## config.mk

```make
export PLATFORM = asap7
export DESIGN_NAME = volume_adjust
export DESIGN_NICKNAME = d
export VERILOG_FILES = /design/src/rtl/audio_pkg.sv /design/src/rtl/volume_ramp.sv /design/src/rtl/volume_adjust.sv
export SDC_FILE = /design/constraint.sdc
export NUM_CORES = 1
export LEC_CHECK = 0
export ABC_AREA = 0
export ABC_CLOCK_PERIOD_IN_PS = 930
export BUFFER_PORTS_ARGS = -buffer_cell BUFx4_ASAP7_75t_R
export CAP_MARGIN = 15
export CORE_MARGIN = 1
export CORE_UTILIZATION = 40
export CORNER = TC
export DETAILED_ROUTE_END_ITERATION = 16
export GPL_TIMING_DRIVEN = 1
export SETUP_SLACK_MARGIN = 10.0
export SLEW_MARGIN = 20
export SYNTH_ARGS = -nofsm -noshare
export SYNTH_HDL_FRONTEND = slang
export SYNTH_SLANG_ARGS = --single-unit
```

## constraint.sdc

```tcl
# times in ps, capacitances in fF
create_clock -name mclk -period 930 [get_ports mclk]
set_input_delay 93 -clock mclk [delete_from_list [all_inputs] [get_ports mclk]]
set_output_delay 93 -clock mclk [all_outputs]
set_load 2 [all_outputs]
```

## src/rtl/audio_pkg.sv

```systemverilog
// Shared sample/volume widths, the sample type and the default-width gain constants
// for the volume_adjust pipeline (optional feature macro: VOLUME_RAMP_EN).
package audio_pkg;

  localparam int DEF_SAMPLE_BITS = 16;
  localparam int DEF_VOLUME_BITS = 8;

  typedef logic signed [DEF_SAMPLE_BITS-1:0] sample_t;

  // Volume code that gives a gain of exactly 1.0, and the half-LSB rounding bias.
  localparam int UNITY_GAIN  = 1 << (DEF_VOLUME_BITS - 1);
  localparam int ROUND_CONST = 1 << (DEF_VOLUME_BITS - 2);

endpackage

```

## src/rtl/volume_ramp.sv

```systemverilog
// Effective-volume slew register: steps one LSB toward the target per accepted sample.
// Only built when VOLUME_RAMP_EN is defined.
`ifdef VOLUME_RAMP_EN
module volume_ramp
  import audio_pkg::*;
#(
  parameter int VOLUME_BITS = DEF_VOLUME_BITS
) (
  input  logic                   mclk,
  input  logic                   rst,
  input  logic                   step_en,
  input  logic [VOLUME_BITS-1:0] target,
  output logic [VOLUME_BITS-1:0] eff_vol
);

  logic [VOLUME_BITS-1:0] eff_q, eff_d;

  always_comb begin
    eff_d = eff_q;
    if (step_en) begin
      if (eff_q < target) begin
        eff_d = eff_q + VOLUME_BITS'(1);
      end else if (eff_q > target) begin
        eff_d = eff_q - VOLUME_BITS'(1);
      end
    end
  end

  always_ff @(posedge mclk) begin
    if (rst) begin
      eff_q <= '0;
    end else begin
      eff_q <= eff_d;
    end
  end

  assign eff_vol = eff_q;

endmodule
`endif

```

## src/rtl/volume_adjust.sv

```systemverilog
// Two-stage signed PCM volume scaler: multiply, then round-half-up, shift and saturate.
// Define VOLUME_RAMP_EN to slew the effective volume through volume_ramp.
module volume_adjust
  import audio_pkg::*;
#(
  parameter int SAMPLE_BITS = DEF_SAMPLE_BITS,
  parameter int VOLUME_BITS = DEF_VOLUME_BITS
) (
  input  logic                          mclk,
  input  logic                          rst,
  input  logic signed [SAMPLE_BITS-1:0] sample_in,
  input  logic                          in_valid,
  input  logic        [VOLUME_BITS-1:0] volume,
  output logic signed [SAMPLE_BITS-1:0] sample_out,
  output logic                          out_valid,
  output logic                          clipped
);

  localparam int PW    = SAMPLE_BITS + VOLUME_BITS + 1;
  localparam int SHIFT = VOLUME_BITS - 1;
  localparam int RW    = PW - SHIFT;

  localparam logic        [PW-1:0] RND  = {{(PW-1){1'b0}}, 1'b1} << (VOLUME_BITS - 2);
  localparam logic signed [RW-1:0] SMAX = $signed(RW'({1'b0, {(SAMPLE_BITS-1){1'b1}}}));
  localparam logic signed [RW-1:0] SMIN = ~SMAX;

  function automatic logic signed [RW-1:0] round_shift(input logic signed [PW-1:0] p);
    logic signed [PW-1:0] biased;
    biased = p + $signed(RND);
    return RW'(biased >>> SHIFT);
  endfunction

  // Returns {clip_flag, saturated_sample}.
  function automatic logic [SAMPLE_BITS:0] saturate(input logic signed [RW-1:0] r);
    logic [SAMPLE_BITS:0] res;
    if (r > SMAX) begin
      res = {1'b1, SMAX[SAMPLE_BITS-1:0]};
    end else if (r < SMIN) begin
      res = {1'b1, SMIN[SAMPLE_BITS-1:0]};
    end else begin
      res = {1'b0, r[SAMPLE_BITS-1:0]};
    end
    return res;
  endfunction

  logic [VOLUME_BITS-1:0] eff_vol;

`ifdef VOLUME_RAMP_EN
  volume_ramp #(
    .VOLUME_BITS(VOLUME_BITS)
  ) u_ramp (
    .mclk    (mclk),
    .rst     (rst),
    .step_en (in_valid),
    .target  (volume),
    .eff_vol (eff_vol)
  );
`else
  assign eff_vol = volume;
`endif

  // Stage 1: full-precision product, gain captured at acceptance
  logic signed [PW-1:0] prod_d, prod_p1_q;
  logic                 vld_p1_q;

  assign prod_d = PW'(sample_in) * $signed(PW'(eff_vol));

  always_ff @(posedge mclk) begin
    if (in_valid) begin
      prod_p1_q <= prod_d;
    end
  end

  always_ff @(posedge mclk) begin
    if (rst) begin
      vld_p1_q <= 1'b0;
    end else begin
      vld_p1_q <= in_valid;
    end
  end

  // Stage 2: round, shift, saturate; outputs hold between strobes
  logic [SAMPLE_BITS:0]          res_d;
  logic signed [SAMPLE_BITS-1:0] sample_p2_q;
  logic                          clip_p2_q;
  logic                          vld_p2_q;

  assign res_d = saturate(round_shift(prod_p1_q));

  always_ff @(posedge mclk) begin
    if (rst) begin
      vld_p2_q    <= 1'b0;
      sample_p2_q <= '0;
      clip_p2_q   <= 1'b0;
    end else begin
      vld_p2_q <= vld_p1_q;
      if (vld_p1_q) begin
        sample_p2_q <= $signed(res_d[SAMPLE_BITS-1:0]);
        clip_p2_q   <= res_d[SAMPLE_BITS];
      end
    end
  end

  assign sample_out = sample_p2_q;
  assign clipped    = clip_p2_q;
  assign out_valid  = vld_p2_q;

endmodule

```

# After elaboration in Yosys (flattened, before gate mapping)
# Index checks and enable logic that the tools add are counted.
# word_totals
out_inout_bits	18
in_bits	27
reg_bits	44
wordCells	11
# classes
muxes	2
n_lt_le_gt_ge	2
n_mul	1
add_sub_neg	1
# ops
operator	n
two-way mux 17 bit	2
adder 25 x 8 -> 25 bit, second input constant	1
multiplier 16 x 9 -> 25 bit	1
> comparator 18 x 16 -> 1 bit, second input constant	1
< comparator 18 x 16 -> 1 bit, second input constant	1

# Logic depth before layout (Yosys ltp)
# Gate-level depths: netlist (run 1).
# logic_depth
ltp_word	4
mapped_depth	23
mapped_depth_nobuf	21

# Worst setup path before layout (run 1)
# Ideal clock, no wire load.
# synth_timing
path_type	input to register
start	in volume[1]
end	reg prod_p1_q[19]
arrival_ps	753.8
n_path_buf	2
path_slack_ps	157.3
setup_ps	18.9
required_time_ps	911.1
path_stages	20
cell_sequence	BUFx2 > BUFx2 > AND2x2 > FAx1 > INVx1 > FAx1 > INVx1 > AND2x2 > FAx1 > INVx1 > FAx1 > MAJx2 > AO21x1 > AO221x1 > OA31x2 > OA21x2 > MAJx2 > MAJx2 > XNOR2x2 > OA21x2
# synth_between
elab_chain_len	1
# synth_lines
item	line_no	rtl
start, declared	volume_adjust.sv:13	input logic [VOLUME_BITS-1:0] volume,
multiplier 16 x 9 -> 25 bit	volume_adjust.sv:66	assign prod_d = PW'(sample_in) * $signed(PW'(eff_vol));
end signal, assigned	volume_adjust.sv:70	prod_p1_q <= prod_d;
end, declared	volume_adjust.sv:63	logic signed [PW-1:0] prod_d, prod_p1_q;
# No other way between the ends.
# A chain may end at the register's enable or synchronous reset.

# Worst setup path in the final report (run 1)
# Ends and elaborated chain as after synthesis.

==> summary.txt, run 1 <==
Pwr
  – P_leak: ~73 nW
  – Peak VDD IR: ~0.0024 V
  – Pwr Density: between 6000 and 7000 nW/µm²
  – Tot Pwr: 0.000657 W

Setup path
  – CP startpoint kind: primary input
  – Kind of critical path: primary input to flop
  – Crit path DAT: around 800 ps
  – CP Max Fanout: 18
  – Req. time, crit path: 973 ps
  – Crit. End Element: flop

CTS
  – Post-CTS resize count: 0
  – CTS Buf Count: 5
  – # H-tree levels: 2
  – TritonCTS clock tree: done
  – Clock latency on the worst-skew pair: about 55 ps
  – CTS root buf: BUFx4
  – CTS clk-pin slew, worst paths: between 20 and 25 ps
  – Post-CTS Hold Fix Bufs: 0
  – Post-CTS setup buffers: 0
  – Clock buffer depth: 2
  – Clock Sinks: 38

Routing
  – M4 Wirelength: about 80 µm
  – Number of DRC markers in iteration 0: 140
  – Wire length per cell: 1.55 µm
  – Post-route M2 wirelength: ~700 µm
  – Drt drc: 0
  – Highest Signal Layer: M5
  – M3 routed WL: slightly below 700 µm
  – DRT Pass-1 Iters: 4
  – Antenna Nets Post-Route: 0
  – Final WL: between 1000 and 1500 µm
  – Vias: approximately 6000
  – Vias/cell: around 6.2

Floorplanning
  – Die width: about 17 µm
  – Row count: 56
  – CORE AREA: between 200 and 250 µm²
  – Die ar.: 297 µm²
  – Io pins: 45
  – Die Height: 17.2 µm
  – Initial Util: 0.405

Synthesis
  – Sequential share of the synthesized area: 0.119
  – Synthesis Warnings: 1
  – Top cell type's share of synthesized area: 0.194
  – Synth Register Bits: 38
  – Post-synth cell types: 34
  – Synth area leader: FAx1
  – Net Count, Synth: between 900 and 1000
  – Area contributors post-synth: FAx1, DFFHQNx1, AND2x2, XNOR2x2, INVx1
  – Synthesized area: between 90 and 100 µm²
  – Syn_area_per_cell: approximately 0.11 µm²
  – Cell count after synthesis: roughly 820

Timing
  – Final setup vio count: 0
  – Setup Skew: around 3.3 ps
  – Actual slew at the worst max-slew pin: approximately 190 ps
  – Max Fclk: about 1300 MHz
  – RSZ-0062 raised after global routing: false
  – Min Tclk post-route: around 740 ps
  – Period Utilization, post-route: 0.797
  – Final Max Slew Viols: 0
  – Setup_tns: 0 ps
  – Final hold slack: roughly 58 ps
  – Slew margin rel.: 0.421
  – Final hold vios: 0

Layout
  – Final core occ: 0.429
  – Area taken by multi-input logic gates: around 71 µm²
  – Number of inserted diodes: 0
  – Fill cell count: between 1000 and 1500
  – Nets: roughly 950
  – Reg area: 11.1 µm²
  – Layout overhead on the synthesized area: 6.06%
  – Proportion of layout cells with a drive suffix above 1: 0.403

Placed design
  – DP HPWL: 1240 µm
  – I/O Buffers: 44
  – RePlAce Congestion: 0.524

Global route
  – Largest net degree at the start of global routing: 25
  – Vias in the first global route: about 5500
  – Gr ovfl total: 0
  – First-pass GRT wire length: about 2500 µm
  – GRT Util Overall: 0.0614

Flow run
  – Max Cap Violations: 0

Run status
  – Status: complete, no violations

Worst hold path
  – Hold WC Path Type: flop to flop
==> area by class of cell <==
type | instances | share of cell area
clock buffer | 7 | 0.00933
inverter | 174 | 0.0773
multi-input combinational | 565 | 0.719
sequential | 38 | 0.113
tap | 112 | 0.0332
timing repair buffer | 47 | 0.0483
==> state kept, by name, summed over array words and instances (netlist names) <==
register    flops
sample_out     16
out_valid       1
prod_p1_q      19
clipped         1
vld_p1_q        1
==> power by group <==
part / switching [W] / total [W] / internal, W / leakage (nW)
sequential: 0.0000199 / 0.000101 / 0.0000811 / 8.62
clock: 0.0000151 / 0.0000339 / 0.0000187 / 1.21
combinational: 0.000248 / 0.000522 / 0.000274 / 63.2
==> critical path: stages <==
cell and delay, ps:
BUFx4 34, AND2x2 30, FAx1 40, INVx1 18, FAx1 100, INVx1 36
AND2x2 34, FAx1 76, INVx1 27, FAx1 27, MAJx2 33, AO21x1 25
AO221x1 38, OA31x2 31, OA21x2 28, MAJx2 29, MAJx2 31, XNOR2x2 30
OA21x2 20
==> worst paths after layout <==
check	slack, ps	start	depth (start not counted)	to
min reg2reg	58	sample_out[2]	1	sample_out[2]
max reg2reg	442	prod_p1_q[6]	9	sample_out[2]
min	58	sample_out[2]	1	sample_out[2]
max	189	volume[1]	19	prod_p1_q[19]
==> per-stage QoR <==
step                cells  setup WS [ps]  area, µm²
floorplan             822            157       92.8
global placement      936            132       97.5
detailed placement    936            129       97.5
CTS                   943            194       98.4
global route          943            160       98.4
finish                943            189       98.4
==> routing by layer <==
layer | GRT usage | vias to the layer above
M1 | - | 2343
M2 | 0.166 | 3296
M3 | 0.115 | 186
M5 | 0.00758 | 0
M6 | 0 | 0
M4 | 0.0103 | 15
M7 | 0 | -
==> logic make-up (layout without fill, tap and decap cells) <==
logic type,Yosys count,after routing,share of synthesized area
simple gates,265,265,0.255
buf+inv,219,228,0.118
fa+ha+maj,115,115,0.232
compound gates,108,108,0.143
xor+xnor,77,77,0.133
flops,38,38,0.119
==> cells in the mapped netlist <==
cell,number
INVx1,174
AND3x1,28
OR4x1,5
BUFx2,43
OAI22x1,1
MAJx2,27
OR3x1,11
DFFHQNx1,38
OR2x2,18
AOI211x1,18
OR5x1,2
AOI22x1,2
AOI21x1,6
OA22x2,1
OA31x2,4
FAx1,88
OAI21x1,13
NOR3x1,1
AND4x1,7
AO32x1,1
OA211x2,7
NAND2x1,58
NAND3x1,1
AND5x1,2
BUFx3,2
XNOR2x2,54
OA21x2,33
AOI221x1,1
AND2x2,113
AND2x4,1
AO221x1,2
XOR2x2,23
AO21x1,19
NOR2x1,18
==> cell usage in the layout (no fill, tap or decap), types with 19 or more instances in the layout <==
cell type,count
BUFx4,49
XNOR2x2,54
AND2x2,113
INVx1,174
MAJx2,27
OA21x2,33
XOR2x2,23
DFFHQNx1,38
NAND2x1,58
AO21x1,19
AND3x1,28
FAx1,88
Note: power is estimated with default switching activity, not from simulation.
==> inputs of run 2 (changes only) <==
--- a/config.mk
+++ b/config.mk
@@ -6,7 +6,7 @@
 export NUM_CORES = 1
 export LEC_CHECK = 0
 export ABC_AREA = 0
-export ABC_CLOCK_PERIOD_IN_PS = 930
+export ABC_CLOCK_PERIOD_IN_PS = 640
 export BUFFER_PORTS_ARGS = -buffer_cell BUFx4_ASAP7_75t_R
 export CAP_MARGIN = 15
 export CORE_MARGIN = 1
==> constraint.sdc (replaced) <==
# times in ps, capacitances in fF
create_clock -name mclk -period 640 [get_ports mclk]
set_input_delay 64 -clock mclk [delete_from_list [all_inputs] [get_ports mclk]]
set_output_delay 64 -clock mclk [all_outputs]
set_load 2 [all_outputs]
==> summary.txt, run 2 (same netlist as run 1, synthesis figures left out) <==
Timing
  – Min Tclk post-route: ~610 ps
  – Final Max Slew Viols: 0
  – Setup Skew: about 4.1 ps
  – Final setup vio count: 0
  – RSZ-0062 raised after global routing: false
  – Final hold vios: 0
  – Period Utilization, post-route: 0.947
  – Max Fclk: roughly 1600 MHz
  – Slew margin rel.: 0.422
  – Actual slew at the worst max-slew pin: roughly 190 ps

Global route
  – First-pass GRT wire length: approximately 2700 µm
  – Largest net degree at the start of global routing: 22
  – Vias in the first global route: 6183
  – Gr ovfl total: 0
  – M4 usage: 0.0116
  – GRT Util Overall: 0.0647
  – GRT busiest layer: M2
  – Grt M3 use: 0.129
  – M2 GRT Util: 0.165

CTS
  – CTS Buf Count: 5
  – # H-tree levels: 2
  – CTS clk-pin slew, worst paths: between 20 and 25 ps
  – Clock Sinks: 38
  – Post-CTS Hold Fix Bufs: 0
  – CTS root buf: BUFx4
  – Clock buffer depth: 2
  – TritonCTS clock tree: done
  – Clock latency on the worst-skew pair: 56 ps

Flow run
  – Max Cap Violations: 0

Routing
  – Final WL: approximately 1500 µm
  – Wire length per cell: approximately 1.4 µm
  – Antenna Nets Post-Route: 0
  – DRT Pass-1 Iters: 2
  – Drt drc: 0
  – Vias/cell: a little under 6
  – Vias: around 6300
  – Number of DRC markers in iteration 0: roughly 150

Layout
  – Layout overhead on the synthesized area: 20.3%
  – Max reg flops: 19
  – Number of inserted diodes: 0
  – Proportion of layout cells with a drive suffix above 1: 0.487
  – Nets: around 1100
  – Top reg by flops: prod_p1_q
  – Final cell count without fillers: 1073
  – Most frequent cells in the layout: INVx1, BUFx3, AND2x2
  – Final core occ: 0.487
  – Commonest non-fill, non-tap cell in the layout: INVx1
  – Final instance area: 112 µm²

Pwr
  – P_leak: approximately 91 nW
  – Peak VDD IR: ~0.0034 V
  – Pwr Density: roughly 10000 nW/µm²

Setup path
  – CP startpoint kind: primary input
  – Worst path slowest cell: FAx1
  – CP Max Fanout: 5
  – Req. time, crit path: roughly 690 ps
  – Crit path DAT: 657 ps
  – CP max stage delay: 73 ps
  – Crit. End Element: flop
  – Kind of critical path: primary input to flop
  – Critical path, cell by cell: BUFx6f, BUFx6f, BUFx6f, BUFx3, BUFx3, AND2x2, XNOR2x2, XNOR2x2, FAx1, INVx1, FAx1, INVx1, FAx1, XOR2x2, AND2x2, BUFx3, AO32x1, AOI21x1, OR4x1, OA211x2

Run status
  – Status: complete, no violations

Placed design
  – I/O Buffers: 44
  – RePlAce Congestion: around 0.53
  – DP HPWL: around 1300 µm
  – Placed Instances: between 1000 and 1500
  – Placed Area: ~110 µm²

Floorplanning
  – Io pins: between 40 and 50
  – CORE AREA: between 200 and 250 µm²
  – Die ar.: about 300 µm²
  – Row count: between 50 and 60
  – Initial Util: 0.405
  – Die Height: 17.2 µm
  – Die width: between 15 and 20 µm

Worst hold path
  – Hold WC Path Type: primary input to flop
## run 2: per-layer routing
| layer | up-vias | wire, µm | share of wire |
|---|---|---|---|
| M7 | - | 0 | 0 |
| M6 | 0 | 0 | 0 |
| M5 | 0 | 14 | 0.0093 |
| M4 | 20 | 79 | 0.053 |
| M3 | 182 | 736 | 0.49 |
| M2 | 3510 | 671 | 0.45 |
| M1 | 2604 | - | - |
## run 2: what timing repair did
action                                  4_1_cts  5_1_grt
pin swaps                                     2       38
resized for setup                             0       25
endpoints found under the setup margin        1        4
setup buffers                                 2        6
## run 2: cell type report
class	count	area, µm²
well taps	112	3.27
clock buffers	8	0.904
repair buffers	176	17.2
multi-input cells	565	71.6
fillers	1216	118
flip-flops and latches	38	11.1
inverters	174	7.63
## run 2: per-stage QoR
stage                     setup TNS [ps]  hold slack, ps  total power (W)  setup slack [ps]
final                                  0            39.6          0.00114              33.7
after global routing                   0            37.5          0.00119              10.0
after CTS                              0            38.1          0.00113              12.8
after detailed placement            -272            58.3          0.00109             -63.9
after global placement              -225            58.1          0.00108             -58.3
after floorplan                     -158            56.0         0.000856             -74.3
## run 2: report_power, final
group	switching, W	internal (W)
clock	0.0000219	0.0000250
sequential	0.0000288	0.000118
combinational	0.000396	0.000550
total	0.000447	0.000693
## run 2: critical path: cells and delay by family
family | cells | cell delay, ps
AOI/OAI and AO/OA | 3 | 80
buffers and inverters | 8 | 146
and+or+nand+nor | 3 | 89
xor gates and xnor gates | 3 | 118
adders and majority gates | 3 | 155
## run 2: worst paths after layout
check	start	depth (start not counted)	slack, ps	endpoint
worst min-delay path	in_valid	2	40	prod_p1_q[17]
worst max register to register	prod_p1_q[8]	9	152	sample_out[12]
worst min register to register	sample_out[2]	1	59	sample_out[2]
worst max-delay path	volume[1]	20	34	prod_p1_q[22]
==> inputs of run 3 (changes only) <==
--- a/config.mk
+++ b/config.mk
@@ -6,7 +6,7 @@
 export NUM_CORES = 1
 export LEC_CHECK = 0
 export ABC_AREA = 0
-export ABC_CLOCK_PERIOD_IN_PS = 640
+export ABC_CLOCK_PERIOD_IN_PS = 750
 export BUFFER_PORTS_ARGS = -buffer_cell BUFx4_ASAP7_75t_R
 export CAP_MARGIN = 15
 export CORE_MARGIN = 1
@@ -18,4 +18,6 @@
 export SLEW_MARGIN = 20
 export SYNTH_ARGS = -nofsm -noshare
 export SYNTH_HDL_FRONTEND = slang
+export SYNTH_HIERARCHICAL = 1
+export SYNTH_MINIMUM_KEEP_SIZE = 0
 export SYNTH_SLANG_ARGS = --single-unit
==> constraint.sdc (replaced) <==
# times in ps, capacitances in fF
create_clock -name mclk -period 750 [get_ports mclk]
set_input_delay 75 -clock mclk [delete_from_list [all_inputs] [get_ports mclk]]
set_output_delay 75 -clock mclk [all_outputs]
set_load 2 [all_outputs]
==> summary.txt, run 3 <==
Setup path
  – Worst path slowest cell: FAx1
  – Critical path, cell by cell: BUFx4, NAND2x1, FAx1, FAx1, INVx1, FAx1, INVx1, FAx1, MAJx2, AO21x1, AO221x1, OA31x2, OA21x2, MAJx2, MAJx2, XNOR2x2, OA21x2
  – Kind of critical path: primary input to flop
  – RR Endpoint: sample_out[2]
  – Critical Path Source: volume[2]
  – Crit path DAT: between 700 and 800 ps
  – CP max stage delay: between 100 and 150 ps
  – CP Max Fanout: 17
  – CP startpoint kind: primary input
  – Worst setup path endpoint: prod_p1_q[19]
  – Worst R2R Path Depth: 9
  – Cell mode on critical path: FAx1
  – Req. time, crit path: between 700 and 800 ps
  – Crit. End Element: flop
  – R2R Path Start: prod_p1_q[9]
  – R2R Setup Slk: roughly 260 ps

Routing
  – Antenna Nets Post-Route: 0
  – Post-route M2 wirelength: roughly 670 µm
  – Vias/cell: 6.21
  – Final WL: ~1500 µm
  – Vias: between 5000 and 6000
  – M3 routed WL: a little over 700 µm
  – Highest Signal Layer: M5
  – Wire length per cell: ~1.6 µm
  – M4 Wirelength: roughly 82 µm
  – Drt drc: 0
  – Number of DRC markers in iteration 0: between 150 and 200
  – DRT Pass-1 Iters: 3

Synthesis
  – Cell count after synthesis: between 800 and 900
  – Sequential share of the synthesized area: 0.119
  – Post-synth top cells: INVx1, AND2x2, FAx1
  – Top cell type's share of synthesized area: 0.194
  – Area contributors post-synth: FAx1, DFFHQNx1, AND2x2, XNOR2x2, INVx1
  – FFs w/ async S/R, synth: 0
  – Syn_area_per_cell: between 0.1 and 0.15 µm²
  – Synth Register Bits: 38
  – Synthesis Warnings: 32
  – Post-synth cell types: 34
  – Synth area leader: FAx1
  – Count leader, synth: INVx1
  – Ys flop type: DFFHQNx1
  – Net Count, Synth: roughly 940
  – Synthesized area: ~93 µm²

Floorplanning
  – Io pins: 45
  – CORE AREA: between 200 and 250 µm²
  – Die ar.: between 200 and 300 µm²
  – Die Height: between 15 and 20 µm
  – Die width: 17.2 µm
  – Initial Util: 0.405
  – Row count: 56

Pwr
  – P_leak: roughly 73 nW
  – Net Sw Power: roughly 0.00035 W
  – Sequential Power Share: 0.154
  – Peak VDD IR: between 0.003 and 0.004 V
  – Sw frac: 0.430
  – Clock share of power: 0.049
  – Internal power: 0.000465 W
  – Comb power frac: 0.797
  – Pwr Density: around 8300 nW/µm²

CTS
  – CTS root buf: BUFx4
  – Clock Sinks: 38
  – Clock latency on the worst-skew pair: between 50 and 60 ps
  – Post-CTS setup buffers: 0
  – TritonCTS clock tree: done
  – CTS Buf Count: 5
  – Clock buffer depth: 2
  – # H-tree levels: 2
  – Post-CTS Hold Fix Bufs: 0
  – CTS clk-pin slew, worst paths: about 23 ps
  – Post-CTS resize count: 0

Placed design
  – RePlAce Congestion: around 0.52
  – I/O Buffers: between 40 and 50
  – Placed Instances: between 900 and 1000
  – DP HPWL: ~1200 µm

Global route
  – Vias in the first global route: between 5000 and 6000
  – Gr ovfl total: 0
  – Largest net degree at the start of global routing: 32
  – GRT Util Overall: 0.0627
  – First-pass GRT wire length: between 2000 and 3000 µm

Layout
  – Max reg flops: 19
  – Proportion of layout cells with a drive suffix above 1: 0.407
  – Nets: between 900 and 1000
  – Layout overhead on the synthesized area: 6.52%
  – Number of inserted diodes: 0
  – Most frequent cells in the layout: INVx1, AND2x2, FAx1
  – Commonest non-fill, non-tap cell in the layout: INVx1
  – Final cell count without fillers: between 900 and 1000
  – Top reg by flops: prod_p1_q

Timing
  – Period Utilization, post-route: 0.903
  – Actual slew at the worst max-slew pin: between 150 and 200 ps
  – Setup Skew: around 4.2 ps
  – Slew margin rel.: 0.409
  – Setup_tns: 0 ps
  – RSZ-0062 raised after global routing: false
  – Max Fclk: 1480 MHz
  – Final hold vios: 0
  – Final setup vio count: 0
  – Min Tclk post-route: 677 ps
  – Final Max Slew Viols: 0

Flow run
  – Max Cap Violations: 0

Worst hold path
  – Hold WC Path Type: primary input to flop

Run status
  – Status: complete, no violations
[run 3: cell types whose count changed in the layout (fill, tap and decap cells not counted), sizes merged]
cell,before,now
BUF,184,60
[run 3: logic make-up after synthesis]
group | count (synthesis) | synth area share
AOI/OAI and AO/OA | 108 | 0.143
DFF | 38 | 0.119
buffers and inverters | 219 | 0.118
xor gates and xnor gates | 77 | 0.133
adders and majority gates | 115 | 0.232
and+or+nand+nor | 265 | 0.255
[run 3: power groups by stage]
stage	combinational (W)	sequential, W	clock, W
6_report	0.000651	0.000125	0.0000401
4_1_cts	0.000656	0.000126	0.0000409
3_3_place_gp	0.000654	0.000128	0
5_1_grt	0.000687	0.000128	0.0000421
3_5_place_dp	0.000656	0.000128	0
2_1_floorplan	0.000603	0.000125	0
[run 3: area by class of cell]
cell class | instances | area (µm²)
fillers | 1225 | 131
repair buffers | 52 | 5.19
clock buffers | 8 | 0.904
flip-flops and latches | 38 | 11.1
well taps | 112 | 3.27
inverters | 174 | 7.61
multi-input cells | 565 | 70.8
[run 3: how the worst min path moves through the flow]
stage	slack, ps	depth (start not counted)	to	from
4_1_cts	49	2	prod_p1_q[17]	in_valid
3_5_place_dp	59	1	sample_out[13]	sample_out[13]
2_1_floorplan	56	1	sample_out[2]	sample_out[2]
5_1_grt	51	2	prod_p1_q[17]	in_valid
3_3_place_gp	58	1	sample_out[2]	sample_out[2]
6_report	50	2	prod_p1_q[17]	in_valid
[run 3: metrics by stage]
stage	area [µm²]	setup WS [ps]	hold WS [ps]	total power, W	utilization
3_3_place_gp	98.0	17.0	58.3	0.000782	0.427
5_1_grt	98.9	44.2	50.8	0.000857	0.431
2_1_floorplan	93.0	10.3	56.0	0.000727	-
4_1_cts	98.9	74.9	49.3	0.000823	0.431
6_report	98.9	72.6	49.7	0.000816	0.431
3_5_place_dp	98.0	9.38	59.3	0.000784	0.427
[run 3: critical path, delay by kind of cell]
kind / cells / cell delay (ps)
fa+ha+maj: 7 / 369
compound gates: 5 / 142
buf+inv: 3 / 75
xor+xnor: 1 / 30
simple gates: 1 / 26
[run 3: per-layer routing]
metal / GRT usage / vias up
M2: 0.163 / 3336
M6: 0 / 0
M7: 0 / -
M5: 0.00785 / 0
M1: - / 2354
M4: 0.0101 / 15
M3: 0.123 / 188
